[config.mk]
export PLATFORM = asap7
export DESIGN_NAME = ball_move
export DESIGN_NICKNAME = d
export VERILOG_FILES = /design/src/rtl/ball_pkg.sv /design/src/rtl/ball_axis.sv /design/src/rtl/ball_move.sv
export SDC_FILE = /design/constraint.sdc
export NUM_CORES = 1
export LEC_CHECK = 0
export BUFFER_PORTS_ARGS = -buffer_cell BUFx2_ASAP7_75t_R
export CORE_AREA = 1 1 18.1 18.3
export CORNER = TC
export DETAILED_ROUTE_END_ITERATION = 16
export DIE_AREA = 0 0 19.1 19.3
export PLACE_DENSITY_LB_ADDON = 0.12
export RECOVER_POWER = 25
export SYNTH_ARGS = -nofsm -noshare
export SYNTH_HDL_FRONTEND = slang
export SYNTH_SLANG_ARGS = --single-unit
[constraint.sdc]
# times in ps, capacitances in fF
create_clock -name clk -period 1360 [get_ports clk]
set_clock_uncertainty 10 [all_clocks]
set_input_delay 272 -clock clk [delete_from_list [all_inputs] [get_ports clk]]
set_output_delay 272 -clock clk [all_outputs]
set_load 2 [all_outputs]
[src/rtl/ball_pkg.sv]
// Shared table geometry, fixed-point widths and FSM state type for the ball
// motion block.
package ball_pkg;

  localparam int TABLE_LEFT   = 32;
  localparam int TABLE_TOP    = 32;
  localparam int TABLE_RIGHT  = 608;
  localparam int TABLE_BOTTOM = 448;
  localparam int BALL_SIZE    = 32;

  localparam int MAX_X = TABLE_RIGHT - BALL_SIZE;
  localparam int MAX_Y = TABLE_BOTTOM - BALL_SIZE;

  // Position is unsigned Q11.6, velocity is signed Q5.6.
  localparam int FRAC_W = 6;
  localparam int INT_W  = 11;
  localparam int POS_W  = INT_W + FRAC_W;
  localparam int VEL_W  = 11;

  typedef enum logic [1:0] {
    ST_IDLE     = 2'd0,
    ST_MOVING   = 2'd1,
    ST_POCKETED = 2'd2
  } ball_state_e;

  // -1024 has no positive counterpart, so it is pulled in to -1023 to keep
  // bounce negation symmetric.
  function automatic logic [VEL_W-1:0] vel_sat(input logic [VEL_W-1:0] v);
    if (v == {1'b1, {(VEL_W-1){1'b0}}})
      return {1'b1, {(VEL_W-2){1'b0}}, 1'b1};
    return v;
  endfunction

endpackage

[src/rtl/ball_axis.sv]
// One motion axis: integrate velocity, bounce off the [LO, HI] bounds, then
// apply friction. The next-frame result is exposed so the top can test pockets.
module ball_axis
  import ball_pkg::*;
#(
  parameter int INIT     = 160,
  parameter int LO       = 32,
  parameter int HI       = 576,
  parameter int FRICTION = 2
) (
  input  logic             clk,
  input  logic             reset,
  input  logic             respawn,
  input  logic             load_vel,
  input  logic [VEL_W-1:0] load_val,
  input  logic             step,
  input  logic             zero_vel,
  output logic [INT_W-1:0] pos_int,
  output logic [INT_W-1:0] next_pos_int,
  output logic [VEL_W-1:0] next_vel
);

  localparam logic signed [POS_W:0]   LO_FX   = (POS_W+1)'(LO * (1 << FRAC_W));
  localparam logic signed [POS_W:0]   HI_FX   = (POS_W+1)'(HI * (1 << FRAC_W));
  localparam logic [POS_W-1:0]        INIT_FX = POS_W'(INIT * (1 << FRAC_W));
  localparam logic signed [VEL_W-1:0] FR      = VEL_W'(FRICTION);

  logic [POS_W-1:0]        pos;
  logic [POS_W-1:0]        next_pos;
  logic signed [VEL_W-1:0] vel;
  logic signed [POS_W:0]   sum;
  logic signed [VEL_W-1:0] bounced;
  logic signed [VEL_W-1:0] fric;

  // The extra sign bit on sum makes an underflow past 0 read as below LO.
  always_comb begin
    sum      = $signed({1'b0, pos}) + $signed({{(POS_W+1-VEL_W){vel[VEL_W-1]}}, vel});
    next_pos = sum[POS_W-1:0];
    bounced  = vel;
    if (sum < LO_FX) begin
      next_pos = LO_FX[POS_W-1:0];
      bounced  = -vel;
    end else if (sum > HI_FX) begin
      next_pos = HI_FX[POS_W-1:0];
      bounced  = -vel;
    end
    if (bounced > FR)
      fric = bounced - FR;
    else if (bounced < -FR)
      fric = bounced + FR;
    else
      fric = '0;
  end

  always_ff @(posedge clk) begin
    if (reset || respawn) begin
      pos <= INIT_FX;
      vel <= '0;
    end else if (step) begin
      pos <= next_pos;
      vel <= zero_vel ? '0 : fric;
    end else if (load_vel) begin
      vel <= $signed(load_val);
    end
  end

  assign pos_int      = pos[POS_W-1:FRAC_W];
  assign next_pos_int = next_pos[POS_W-1:FRAC_W];
  assign next_vel     = fric;

endmodule

[src/rtl/ball_move.sv]
// Cue-ball motion: IDLE/MOVING/POCKETED FSM driving two ball_axis instances,
// one frame step per startOfFrame pulse.
module ball_move
  import ball_pkg::*;
#(
  parameter int INIT_X      = 160,
  parameter int INIT_Y      = 224,
  parameter int FRICTION    = 2,
  parameter int POCKET_SIZE = 16
) (
  input  logic        clk,
  input  logic        reset,
  input  logic        startOfFrame,
  input  logic        hitValid,
  input  logic [10:0] hitVelX,
  input  logic [10:0] hitVelY,
  input  logic        respawn,
  output logic        hitReady,
  output logic [10:0] ballTopLeftPosX,
  output logic [10:0] ballTopLeftPosY,
  output logic        ballShow,
  output logic        ballMoving,
  output logic        pocketed
);

  ball_state_e      state, state_next;
  logic             hit_acc, frame_step, in_pocket, capture;
  logic [VEL_W-1:0] vx_load, vy_load, vx_next, vy_next;
  logic [INT_W-1:0] nx, ny;

  // Strike handshake: a hit transfers on any cycle where hitValid and hitReady
  // are both high; hitReady depends only on state, never on hitValid.
  assign hitReady   = (state == ST_IDLE);
  assign hit_acc    = hitValid && hitReady;
  assign vx_load    = vel_sat(hitVelX);
  assign vy_load    = vel_sat(hitVelY);
  assign frame_step = (state == ST_MOVING) && startOfFrame;

  assign in_pocket = ((nx <= INT_W'(TABLE_LEFT + POCKET_SIZE)) || (nx >= INT_W'(MAX_X - POCKET_SIZE))) &&
                     ((ny <= INT_W'(TABLE_TOP + POCKET_SIZE))  || (ny >= INT_W'(MAX_Y - POCKET_SIZE)));
  assign capture   = frame_step && in_pocket;

  ball_axis #(.INIT(INIT_X), .LO(TABLE_LEFT), .HI(MAX_X), .FRICTION(FRICTION)) u_x (
    .clk(clk), .reset(reset), .respawn(respawn), .load_vel(hit_acc), .load_val(vx_load),
    .step(frame_step), .zero_vel(in_pocket), .pos_int(ballTopLeftPosX),
    .next_pos_int(nx), .next_vel(vx_next)
  );

  ball_axis #(.INIT(INIT_Y), .LO(TABLE_TOP), .HI(MAX_Y), .FRICTION(FRICTION)) u_y (
    .clk(clk), .reset(reset), .respawn(respawn), .load_vel(hit_acc), .load_val(vy_load),
    .step(frame_step), .zero_vel(in_pocket), .pos_int(ballTopLeftPosY),
    .next_pos_int(ny), .next_vel(vy_next)
  );

  always_comb begin
    state_next = state;
    if (respawn) begin
      state_next = ST_IDLE;
    end else begin
      case (state)
        ST_IDLE:
          if (hit_acc && ((vx_load != '0) || (vy_load != '0)))
            state_next = ST_MOVING;
        ST_MOVING:
          if (capture)
            state_next = ST_POCKETED;
          else if (frame_step && (vx_next == '0) && (vy_next == '0))
            state_next = ST_IDLE;
        ST_POCKETED: state_next = ST_POCKETED;
        default:     state_next = ST_IDLE;
      endcase
    end
  end

  always_ff @(posedge clk) begin
    if (reset) begin
      state    <= ST_IDLE;
      pocketed <= 1'b0;
    end else begin
      state    <= state_next;
      pocketed <= capture && !respawn;
    end
  end

  assign ballShow   = (state != ST_POCKETED);
  assign ballMoving = (state == ST_MOVING);

endmodule

==> reports/metrics.yaml, run 1 <==
grt_max_degree: 48
synth_ff_type: "DFFHQNx1"
r2r-start: "u_y.vel[10]$_SDFFE_PP0P_"
yosysSeqAreaShare: 0.1578
ys_warn_count: 1
place_hpwl_mm: 1.772
critical_path_class: "reg2reg"
fmax_ghz: 1.253
min_to: "u_x.pos[4]$_SDFFE_PP0P_"
gp_congestion: 0.5707
fin_crit_sh: 0.5866
worstPathMaxFanout: 19
worstPathArrival_ps: 849
multi_input_area_sq_um: 77.93
worst_slack_ps: 562.2
die_x_um: 19.10
hold_viol_final: 0
hold_class: "reg2reg"
cp-end-kind: "flip-flop"
leakage_nw: 99.19
status: "finished, final reports clean"
numCtsBuffers: 5
vias: 7823
min_from: "u_x.pos[4]$_SDFFE_PP0P_"
drv_cap: 0
drive_above_1_share: 0.4224
max_slew_margin: 0.4480
diodes: 0
wl_m3_mm: 1.088
fillerInstances: 1472
post-route-min-period_ps: 797.8
grt_pass1_vias: 6915
clockBufferDepth: 2
clk_pin_slew_ps: 34
start_util: 0.3565
wl_m2_mm: 1.134
grt_pass1_wl_mm: 3.644
syn_area_sq_um: 103.5
wl_m4_um: 131
synthCells: 895
cts.sinks: 56
cp-start-kind: "flip-flop"
synthTopCellsByCount: "73 x BUFx2, 65 x INVx1, 56 x AO21x1, 56 x DFFHQNx1, 56 x OA21x2"
nets: 905
ctsHtreeMaxLevel: 2
drc_errors: 0
core_area_sq_um: 290.3
power_density_mw_per_mm2: 1441
slew_viol_final: 0
syn_to_final_growth_pct: 2.015
io_buffers: 49
dp_cells: 995
tightest_slew_ps: 176.6
drt-initial-drc-count: 117
io_pins: 53
synth_cell_types: 43
drtPass1Iterations: 4
seqCellArea_sq_um: 16.33
r2r_cells: 16
holdBufCountCts: 0
peakVddDrop_mv: 0.4514
synth-seq-cells: 56
die_y_um: 19.30
cts_tree: "done"
r2r_end: "state[0]$_SDFFE_PP0P_"
finalWirelength_mm: 2.381
grt_usage: 0.07697
syn_area_per_cell_sq_um: 0.1156
tns_ps: 0
setup_viol_count_final: 0
async_flop_share: 0
row_count: 63
clockRootBuffer: "BUFx4"
grt-ovfl-total: 0
yosys-top-cells-area: "DFFHQNx1 16%, XNOR2x2 7.9%, XOR2x2 5.6%"
stdcell_count: 1002
cts_resized: 0
required_ps: 1411
synthMostInstantiatedCell: "BUFx2"
synth_top_cell_area_share: 0.1578
die_area_sq_um: 368.6
place_ws_ps: 570.8
antenna_left: 0
yosysTopAreaCell: "DFFHQNx1"
clock_latency_ps: 64
r2r_slack_ps: 562
grt_setup_unrepaired: "false"
hold_depth: 2
routed_via_density: 7.807
wl_per_cell_um: 2.376
cts_setup_buffers: 0
-- per-layer routing --
| layer | GRT usage | part of all wire | up-vias |
|---|---|---|---|
| M1 | - | - | 3099 |
| M2 | 0.2016 | 0.48 | 4428 |
| M3 | 0.1455 | 0.46 | 276 |
| M4 | 0.01468 | 0.055 | 20 |
| M5 | 0.01113 | 0.011 | 0 |
| M6 | 0 | 0 | 0 |
| M7 | 0 | 0 | - |
-- logic make-up after synthesis --
| group | count (synthesis) | share of synthesized area |
|---|---|---|
| simple gates | 328 | 0.2971 |
| compound gates | 257 | 0.2947 |
| buf+inv | 147 | 0.08876 |
| xor+xnor | 89 | 0.1382 |
| flops | 56 | 0.1578 |
| fa+ha+maj | 17 | 0.02296 |
| other cells | 1 | 0.0004227 |
-- cells in the final DEF, fill, tap and decap left out, types with 36 or more instances in the layout --
| master | instances |
|---|---|
| XOR2x2 | 36 |
| DFFHQNx1 | 56 |
| AND2x2 | 50 |
| XNOR2x2 | 51 |
| BUFx2 | 49 |
| INVx1 | 65 |
| NOR2x1 | 38 |
| OR3x1 | 43 |
| OA21x2 | 56 |
| AND3x1 | 51 |
| OA211x2 | 42 |
| AO21x1 | 56 |
| NAND2x1 | 51 |
-- how the worst max path moves through the flow --
stage	start	endpoint	cells after the start	slack (ps)
CTS	u_y.vel[10]$_SDFFE_PP0P_	state[0]$_SDFFE_PP0P_	16	567
global placement	u_y.vel[10]$_SDFFE_PP0P_	state[0]$_SDFFE_PP0P_	16	581
finish	u_y.vel[10]$_SDFFE_PP0P_	state[0]$_SDFFE_PP0P_	16	562
floorplan	u_x.vel[0]$_SDFFE_PP0P_	u_x.vel[0]$_SDFFE_PP0P_	19	676
global route	u_y.vel[10]$_SDFFE_PP0P_	state[0]$_SDFFE_PP0P_	16	538
detailed placement	u_y.vel[10]$_SDFFE_PP0P_	state[0]$_SDFFE_PP0P_	16	571
-- report_power, final --
part,switching [mW],total [mW],internal [mW]
Sequential,0.00435,0.0545,0.0502
Clock,0.0175,0.0249,0.00741
Combinational,0.0368,0.0727,0.0358
Total,0.0587,0.152,0.0933
-- flip-flops by register name, indices dropped and copies added (netlist names) --
name,cells
u_y.vel,11
u_y.pos,15
state,2
pocketed,1
u_x.pos,16
u_x.vel,11
-- critical path: stages (launching register included) --
cell,delay (ps)
DFFHQNx1,124
INVx1,66
OR3x1,48
AO21x1,25
OR3x1,35
OA211x2,46
XNOR2x1,23
AO32x1,43
AOI21x1,58
BUFx3,48
NOR3x1,24
OR5x1,62
OR4x1,43
AO22x2,38
OR4x1,40
AO21x1,23
AO32x1,29
-- cell type report --
class | instances | area share
Inverter | 65 | 0.02693
Clock inverter | 2 | 0.001381
Timing Repair Buffer | 54 | 0.03798
Tie cell | 3 | 0.001243
Multi-Input combinational cell | 691 | 0.7382
Clock buffer | 5 | 0.004834
Tap cell | 126 | 0.03480
Sequential cell | 56 | 0.1547
-- per-stage QoR --
step                        util  power (mW)  cell area (sq um)  hold WS (ps)
final                     0.3637      0.1521              105.6         70.85
after global routing      0.3637      0.1581              105.6         74.85
after CTS                 0.3637      0.1532              105.6         71.63
after detailed placement  0.3615      0.1293              104.9         71.13
after global placement    0.3615      0.1297              104.9         71.61
after floorplan                -      0.1225              103.6         66.53
Note: power is estimated with default switching activity, not from simulation.
==> run 2, diff against run 1 <==
==> constraint.sdc (replaced) <==
# times in ps, capacitances in fF
create_clock -name clk -period 673 [get_ports clk]
set_clock_uncertainty 10 [all_clocks]
set_input_delay 134.6 -clock clk [delete_from_list [all_inputs] [get_ports clk]]
set_output_delay 134.6 -clock clk [all_outputs]
set_load 2 [all_outputs]
==> run 2 against run 1 <==
- sequential share of layout area fell by 0.96 points
- sequential cell count is the same
- hold slack barely moved
- global-route usage rose by 0.41 points
- register-to-register slack worse by 550 ps
- cell count is 7.2% higher
- non-clock buffer count rose by 71
- die area did not move
- design area rose by 6.7%
- wire length rose by 5.1%
- first-iteration DRC count up 20%
==> reports/metrics.yaml, run 2 (same netlist as run 1, synthesis figures left out) <==
io_pins: 53
clkPwrFrac: 0.212
drive_above_1_share: 0.4715
fmax_ghz: 1.522
cp-end-kind: "flip-flop"
grt_pass1_vias: 7266
switching_share: 0.3623
antenna_left: 0
die_x_um: 19.10
numCtsBuffers: 5
die_area_sq_um: 368.6
wl_m4_um: 157
gp_congestion: 0.5854
clock_latency_ps: 65
largest_reg_flops: 16
startpoint: "u_y.vel[0]$_SDFFE_PP0P_"
drc_errors: 0
r2r-start: "u_y.vel[0]$_SDFFE_PP0P_"
min_from: "u_x.pos[5]$_SDFFE_PP0P_"
hold_class: "reg2reg"
r2r_cells: 17
die_y_um: 19.30
post-route-min-period_ps: 656.9
slew_viol_final: 0
grt_max_degree: 40
final_common_cell: "BUFx3"
critical_path_class: "reg2reg"
regMostFlops: "u_x.pos"
wl_per_cell_um: 2.331
combinationalPowerShare: 0.481
finalWirelength_mm: 2.503
grt_setup_unrepaired: "true"
hold_depth: 2
routed_via_density: 7.574
switchingPower_mw: 0.1239
clk_pin_slew_ps: 34
power_density_mw_per_mm2: 3035
tightest_slew_ps: 207.0
worstPathArrival_ps: 712
status: "finished, final reports clean"
start_util: 0.3565
cp-start-kind: "flip-flop"
pwr-share-seq: 0.307
worstPathMaxFanout: 7
whs_ps: 70.87
tns_ps: 0
peakVddDrop_mv: 1.030
drt-initial-drc-count: 140
grt-ovfl-total: 0
clockBufferDepth: 2
clockRootBuffer: "BUFx4"
max_slew_margin: 0.3530
drtPass1Iterations: 4
p_int_mw: 0.2180
fillerInstances: 1441
diodes: 0
final_core_util: 0.3882
layout_common_cells: "68 x BUFx3, 65 x INVx1, 56 x OA21x2"
grt_pass1_wl_mm: 3.802
grt_usage: 0.08105
drv_cap: 0
fin_crit_sh: 0.9761
required_ps: 728
nets: 976
largestRegisters: "u_x.pos: 16 flops, u_y.pos: 15 flops"
holdBufCountCts: 0
setup_viol_count_final: 0
core_area_sq_um: 290.3
vias: 8134
syn_to_final_growth_pct: 8.890
io_buffers: 49
ctsHtreeMaxLevel: 2
wl_m2_mm: 1.176
hold_viol_final: 0
leakage_nw: 113.5
cts_tree: "done"
wl_m3_mm: 1.139
place_hpwl_mm: 1.925
row_count: 63
cts.sinks: 56
==> run 2: cell count changes in the layout (fill, tap and decap cells not counted), sizes merged <==
cell	delta
INV	-1
BUF	+73
==> run 2: timing repair <==
item	4_1_cts	5_1_grt
setup buffers	0	20
setup endpoints to repair	0	10
resized for setup	0	6
==> run 2: final cells by class <==
type,instances,area [sq um],area share
Clock buffer,7,1.152,0.01022
Clock inverter,1,0.07290,0.0006469
Inverter,65,2.843,0.02523
Multi-Input combinational cell,691,78.03,0.6925
Sequential cell,56,16.34,0.1450
Tap cell,126,3.674,0.03260
Tie cell,3,0.1312,0.001164
Timing Repair Buffer,125,10.44,0.09264
==> run 2: final timing paths <==
path,endpoint,slack (ps)
worst max-delay path,state[0]$_SDFFE_PP0P_,16
worst min-delay path,u_x.pos[5]$_SDFFE_PP0P_,71
worst max register to register,state[0]$_SDFFE_PP0P_,16
worst min register to register,u_x.pos[5]$_SDFFE_PP0P_,71
==> run 2: metrics by stage <==
| stage | total power, mW | instances | cell area, sq um | worst slack [ps] |
|---|---|---|---|---|
| 6_report | 0.3420 | 1074 | 112.7 | 16.10 |
| 5_1_grt | 0.3538 | 1074 | 112.7 | -3.733 |
| 4_1_cts | 0.3406 | 1054 | 110.8 | 1.796 |
| 3_5_place_dp | 0.2702 | 1046 | 109.6 | 4.788 |
| 3_3_place_gp | 0.2711 | 1046 | 109.6 | 5.909 |
| 2_1_floorplan | 0.2478 | 897 | 103.7 | 1.047 |
==> run 2: routing by layer <==
metal / global-route usage / share of wire
M2: 0.2118 / 0.47
M3: 0.1522 / 0.46
M4: 0.01660 / 0.063
M5: 0.01214 / 0.012
M6: 0 / 0
M7: 0 / 0
==> run 2: power groups by stage <==
stage	Combinational, mW	Sequential [mW]	Clock, mW
2_1_floorplan	0.140	0.107	0
3_3_place_gp	0.161	0.110	0
3_5_place_dp	0.161	0.110	0
4_1_cts	0.161	0.105	0.0741
5_1_grt	0.172	0.105	0.0766
6_report	0.164	0.105	0.0725
==> run 2: worst max-delay path, stage by stage (launching register included) <==
cell      delay (ps)
DFFHQNx1          63
OR2x2             34
FAx1              29
INVx1             16
MAJx2             32
MAJx2             32
XNOR2x2           33
AND5x1            43
AND5x1            44
OAI21x1           22
AO21x2            34
OA211x2           40
OR5x1             53
OR4x1             42
AO22x2            37
OR4x1             40
AO21x1            23
AO32x1            29
==> run 3, diff against run 2 <==
--- a/config.mk
+++ b/config.mk
@@ -5,11 +5,12 @@
 export SDC_FILE = /design/constraint.sdc
 export NUM_CORES = 1
 export LEC_CHECK = 0
+export ABC_AREA = 1
 export BUFFER_PORTS_ARGS = -buffer_cell BUFx2_ASAP7_75t_R
-export CORE_AREA = 1 1 18.1 18.3
+export CORE_AREA = 1 1 19 19.2
 export CORNER = TC
 export DETAILED_ROUTE_END_ITERATION = 16
-export DIE_AREA = 0 0 19.1 19.3
+export DIE_AREA = 0 0 20 20.2
 export PLACE_DENSITY_LB_ADDON = 0.12
 export RECOVER_POWER = 25
 export SYNTH_ARGS = -nofsm -noshare
==> run 3 against run 2 <==
- via count up 0.87%
- setup slack better by 14 ps
- clock-buffer cell count is 1 higher
- register-to-register slack better by 14 ps
- sequential share of layout area shrank 1.1 points
- core utilization decreased by 1.3 points
- largest cell class unchanged
- die area grew 9.6%
- highest routed layer unchanged
- non-clock buffer count down 36
- global-route usage down 0.20 points
==> reports/metrics.yaml, run 3 <==
slew_viol_final: 0
gp_congestion: 0.5607
grt_max_degree: 35
start_util: 0.3554
synth-seq-cells: 56
io_buffers: 49
status: "finished, final reports clean"
post-route-min-period_ps: 642.5
leakage_nw: 106.6
dp_cells: 1208
holdBufCountCts: 0
synthMostInstantiatedCell: "INVx1"
vias: 8205
power_density_mw_per_mm2: 2955
drc_errors: 0
clk_pin_slew_ps: 34
max_slew_margin: 0.3778
syn_area_sq_um: 115.3
largest_reg_flops: 16
design_area_sq_um: 121.7
setup_viol_count_final: 0
ys_warn_count: 1
whs_ps: 71.35
layout_common_cells: "168 x INVx1, 116 x NAND2x1, 107 x NOR2x1"
clockRootBuffer: "BUFx4"
critical_path_class: "reg2reg"
yosysSeqAreaShare: 0.1417
drt-initial-drc-count: 81
final_common_cell: "INVx1"
die_y_um: 20.20
clock_latency_ps: 64
syn_area_per_cell_sq_um: 0.1093
drv_cap: 0
tightest_slew_ps: 199.1
tns_ps: 0
synthTopCellsByCount: "169 x INVx1, 116 x NAND2x1, 107 x NOR2x1"
antenna_left: 0
hold_viol_final: 0
core_area_sq_um: 324.3
die_x_um: 20
grt-ovfl-total: 0
worstPathArrival_ps: 684
die_area_sq_um: 404.0
cp-start-kind: "flip-flop"
synth_cell_types: 43
synthCells: 1055
wl_per_cell_um: 2.134
fin_crit_sh: 0.9547
syn_to_final_growth_pct: 5.616
routed_via_density: 6.687
peakVddDrop_mv: 0.9832
cts_tree: "done"
cp-end-kind: "flip-flop"
required_ps: 714
io_pins: 53
synth_top_cell_area_share: 0.1417
largestRegisters: "u_x.pos: 16 flops, u_y.pos: 15 flops"
postPlaceCellArea_sq_um: 119.9
drtPass1Iterations: 5
drive_above_1_share: 0.2571
clockBufferDepth: 2
regMostFlops: "u_x.pos"
fmax_ghz: 1.556
worstPathMaxFanout: 8
hold_class: "reg2reg"
async_flop_share: 0
synth_ff_type: "DFFHQNx1"
nets: 1121
grt_pass1_vias: 7752
row_count: 67
grt_pass1_wl_mm: 4.079
grt_usage: 0.07902
fillerInstances: 1771
cts.sinks: 56
yosys-top-cells-area: "DFFHQNx1 14%, XOR2x2 9.3%, NAND2x1 8.8%"
ctsHtreeMaxLevel: 2
finalWirelength_mm: 2.619
yosysTopAreaCell: "DFFHQNx1"
place_hpwl_mm: 2.184
numCtsBuffers: 5
diodes: 0
stdcell_count: 1227
==> run 3: cell types whose count changed after synthesis, sizes merged, moves of 22 or more <==
cell,previous run,this run
OR3,43,9
INV,65,180
NAND3,8,31
OA211,42,0
OAI21,29,80
NOR2,38,126
OR2,30,1
AOI21,16,83
AND2,50,28
XNOR2,53,26
OA21,56,16
XOR2,36,69
NAND2,51,127
==> run 3: power by group <==
group / switching (mW) / internal, mW / leakage (nW) / total [mW]
logic: 0.118 / 0.0815 / 93.3 / 0.200
registers: 0.00418 / 0.101 / 12.4 / 0.105
clock network: 0.0352 / 0.0193 / 0.870 / 0.0545
total: 0.158 / 0.202 / 107 / 0.360
==> run 3: kinds of logic (layout without fill, tap and decap cells) <==
| logic type | count (synthesis) | count (layout) | share of synthesized area |
|---|---|---|---|
| AOI/OAI and AO/OA | 275 | 275 | 0.2645 |
| and+or+nand+nor | 380 | 380 | 0.3323 |
| buffers and inverters | 241 | 277 | 0.1190 |
| xor gates and xnor gates | 95 | 95 | 0.1329 |
| other | 1 | 3 | 0.0003795 |
| DFF | 56 | 56 | 0.1417 |
| adders and majority gates | 7 | 7 | 0.009233 |
==> run 3: cell type report <==
type | count | area (sq um) | share of cell area
Clock buffer | 8 | 0.7727 | 0.006347
Timing Repair Buffer | 89 | 7.305 | 0.06000
Multi-Input combinational cell | 757 | 85.18 | 0.6996
Tie cell | 3 | 0.1312 | 0.001078
Tap cell | 134 | 3.907 | 0.03210
Sequential cell | 56 | 16.36 | 0.1344
Inverter | 180 | 8.092 | 0.06647
==> run 3: layer usage <==
layer	vias to the layer above	global-route usage	routed length (um)
M5	0	0.01078	41
M7	-	0	0
M1	3409	-	-
M2	4527	0.1769	1092
M3	221	0.1779	1398
M6	0	0	0
M4	48	0.01204	87
==> run 3: worst paths after layout <==
path | start | endpoint | slack [ps] | depth (start not counted)
worst max register to register | u_y.pos[0]$_SDFFE_PP0P_ | u_y.vel[1]$_SDFFE_PP0P_ | 30 | 23
worst min-delay path | u_x.pos[15]$_SDFFE_PP0P_ | u_x.pos[15]$_SDFFE_PP0P_ | 71 | 2
worst max-delay path | u_y.pos[0]$_SDFFE_PP0P_ | u_y.vel[1]$_SDFFE_PP0P_ | 30 | 23
worst min register to register | u_x.pos[15]$_SDFFE_PP0P_ | u_x.pos[15]$_SDFFE_PP0P_ | 71 | 2
==> run 3: timing repair <==
| item | in CTS | in global routing |
|---|---|---|
| setup buffers | 0 | 11 |
| resized for setup | 0 | 4 |
| hold endpoints to repair | 0 | 0 |
| endpoints found under the setup margin | 0 | 15 |
==> run 3: through the flow <==
stage | utilization | power, mW | setup slack, ps
2_1_floorplan | - | 0.2843 | 25.68
3_3_place_gp | 0.3696 | 0.3052 | 1.017
3_5_place_dp | 0.3696 | 0.3046 | 1.540
4_1_cts | 0.3720 | 0.3567 | 2.445
5_1_grt | 0.3754 | 0.3748 | -1.062
6_report | 0.3754 | 0.3597 | 30.47
==> run 3: critical path: stages, from the launching register on <==
cell      delay, ps
DFFHQNx1         67
NOR2x1           21
INVx1            17
FAx1             45
BUFx3            32
AND3x1           32
NOR2x1           15
XNOR2x2          35
OAI21x1          13
NOR2x1           19
NAND2x1          16
INVx1            13
NAND2x1          14
AOI21x1          38
BUFx3            33
OAI21x1          13
NAND2x2          24
NOR2x2           20
NAND2x2          25
NOR3x1           23
NOR2x2           31
NOR2x2           23
OR3x1            32
AOI21x1          13
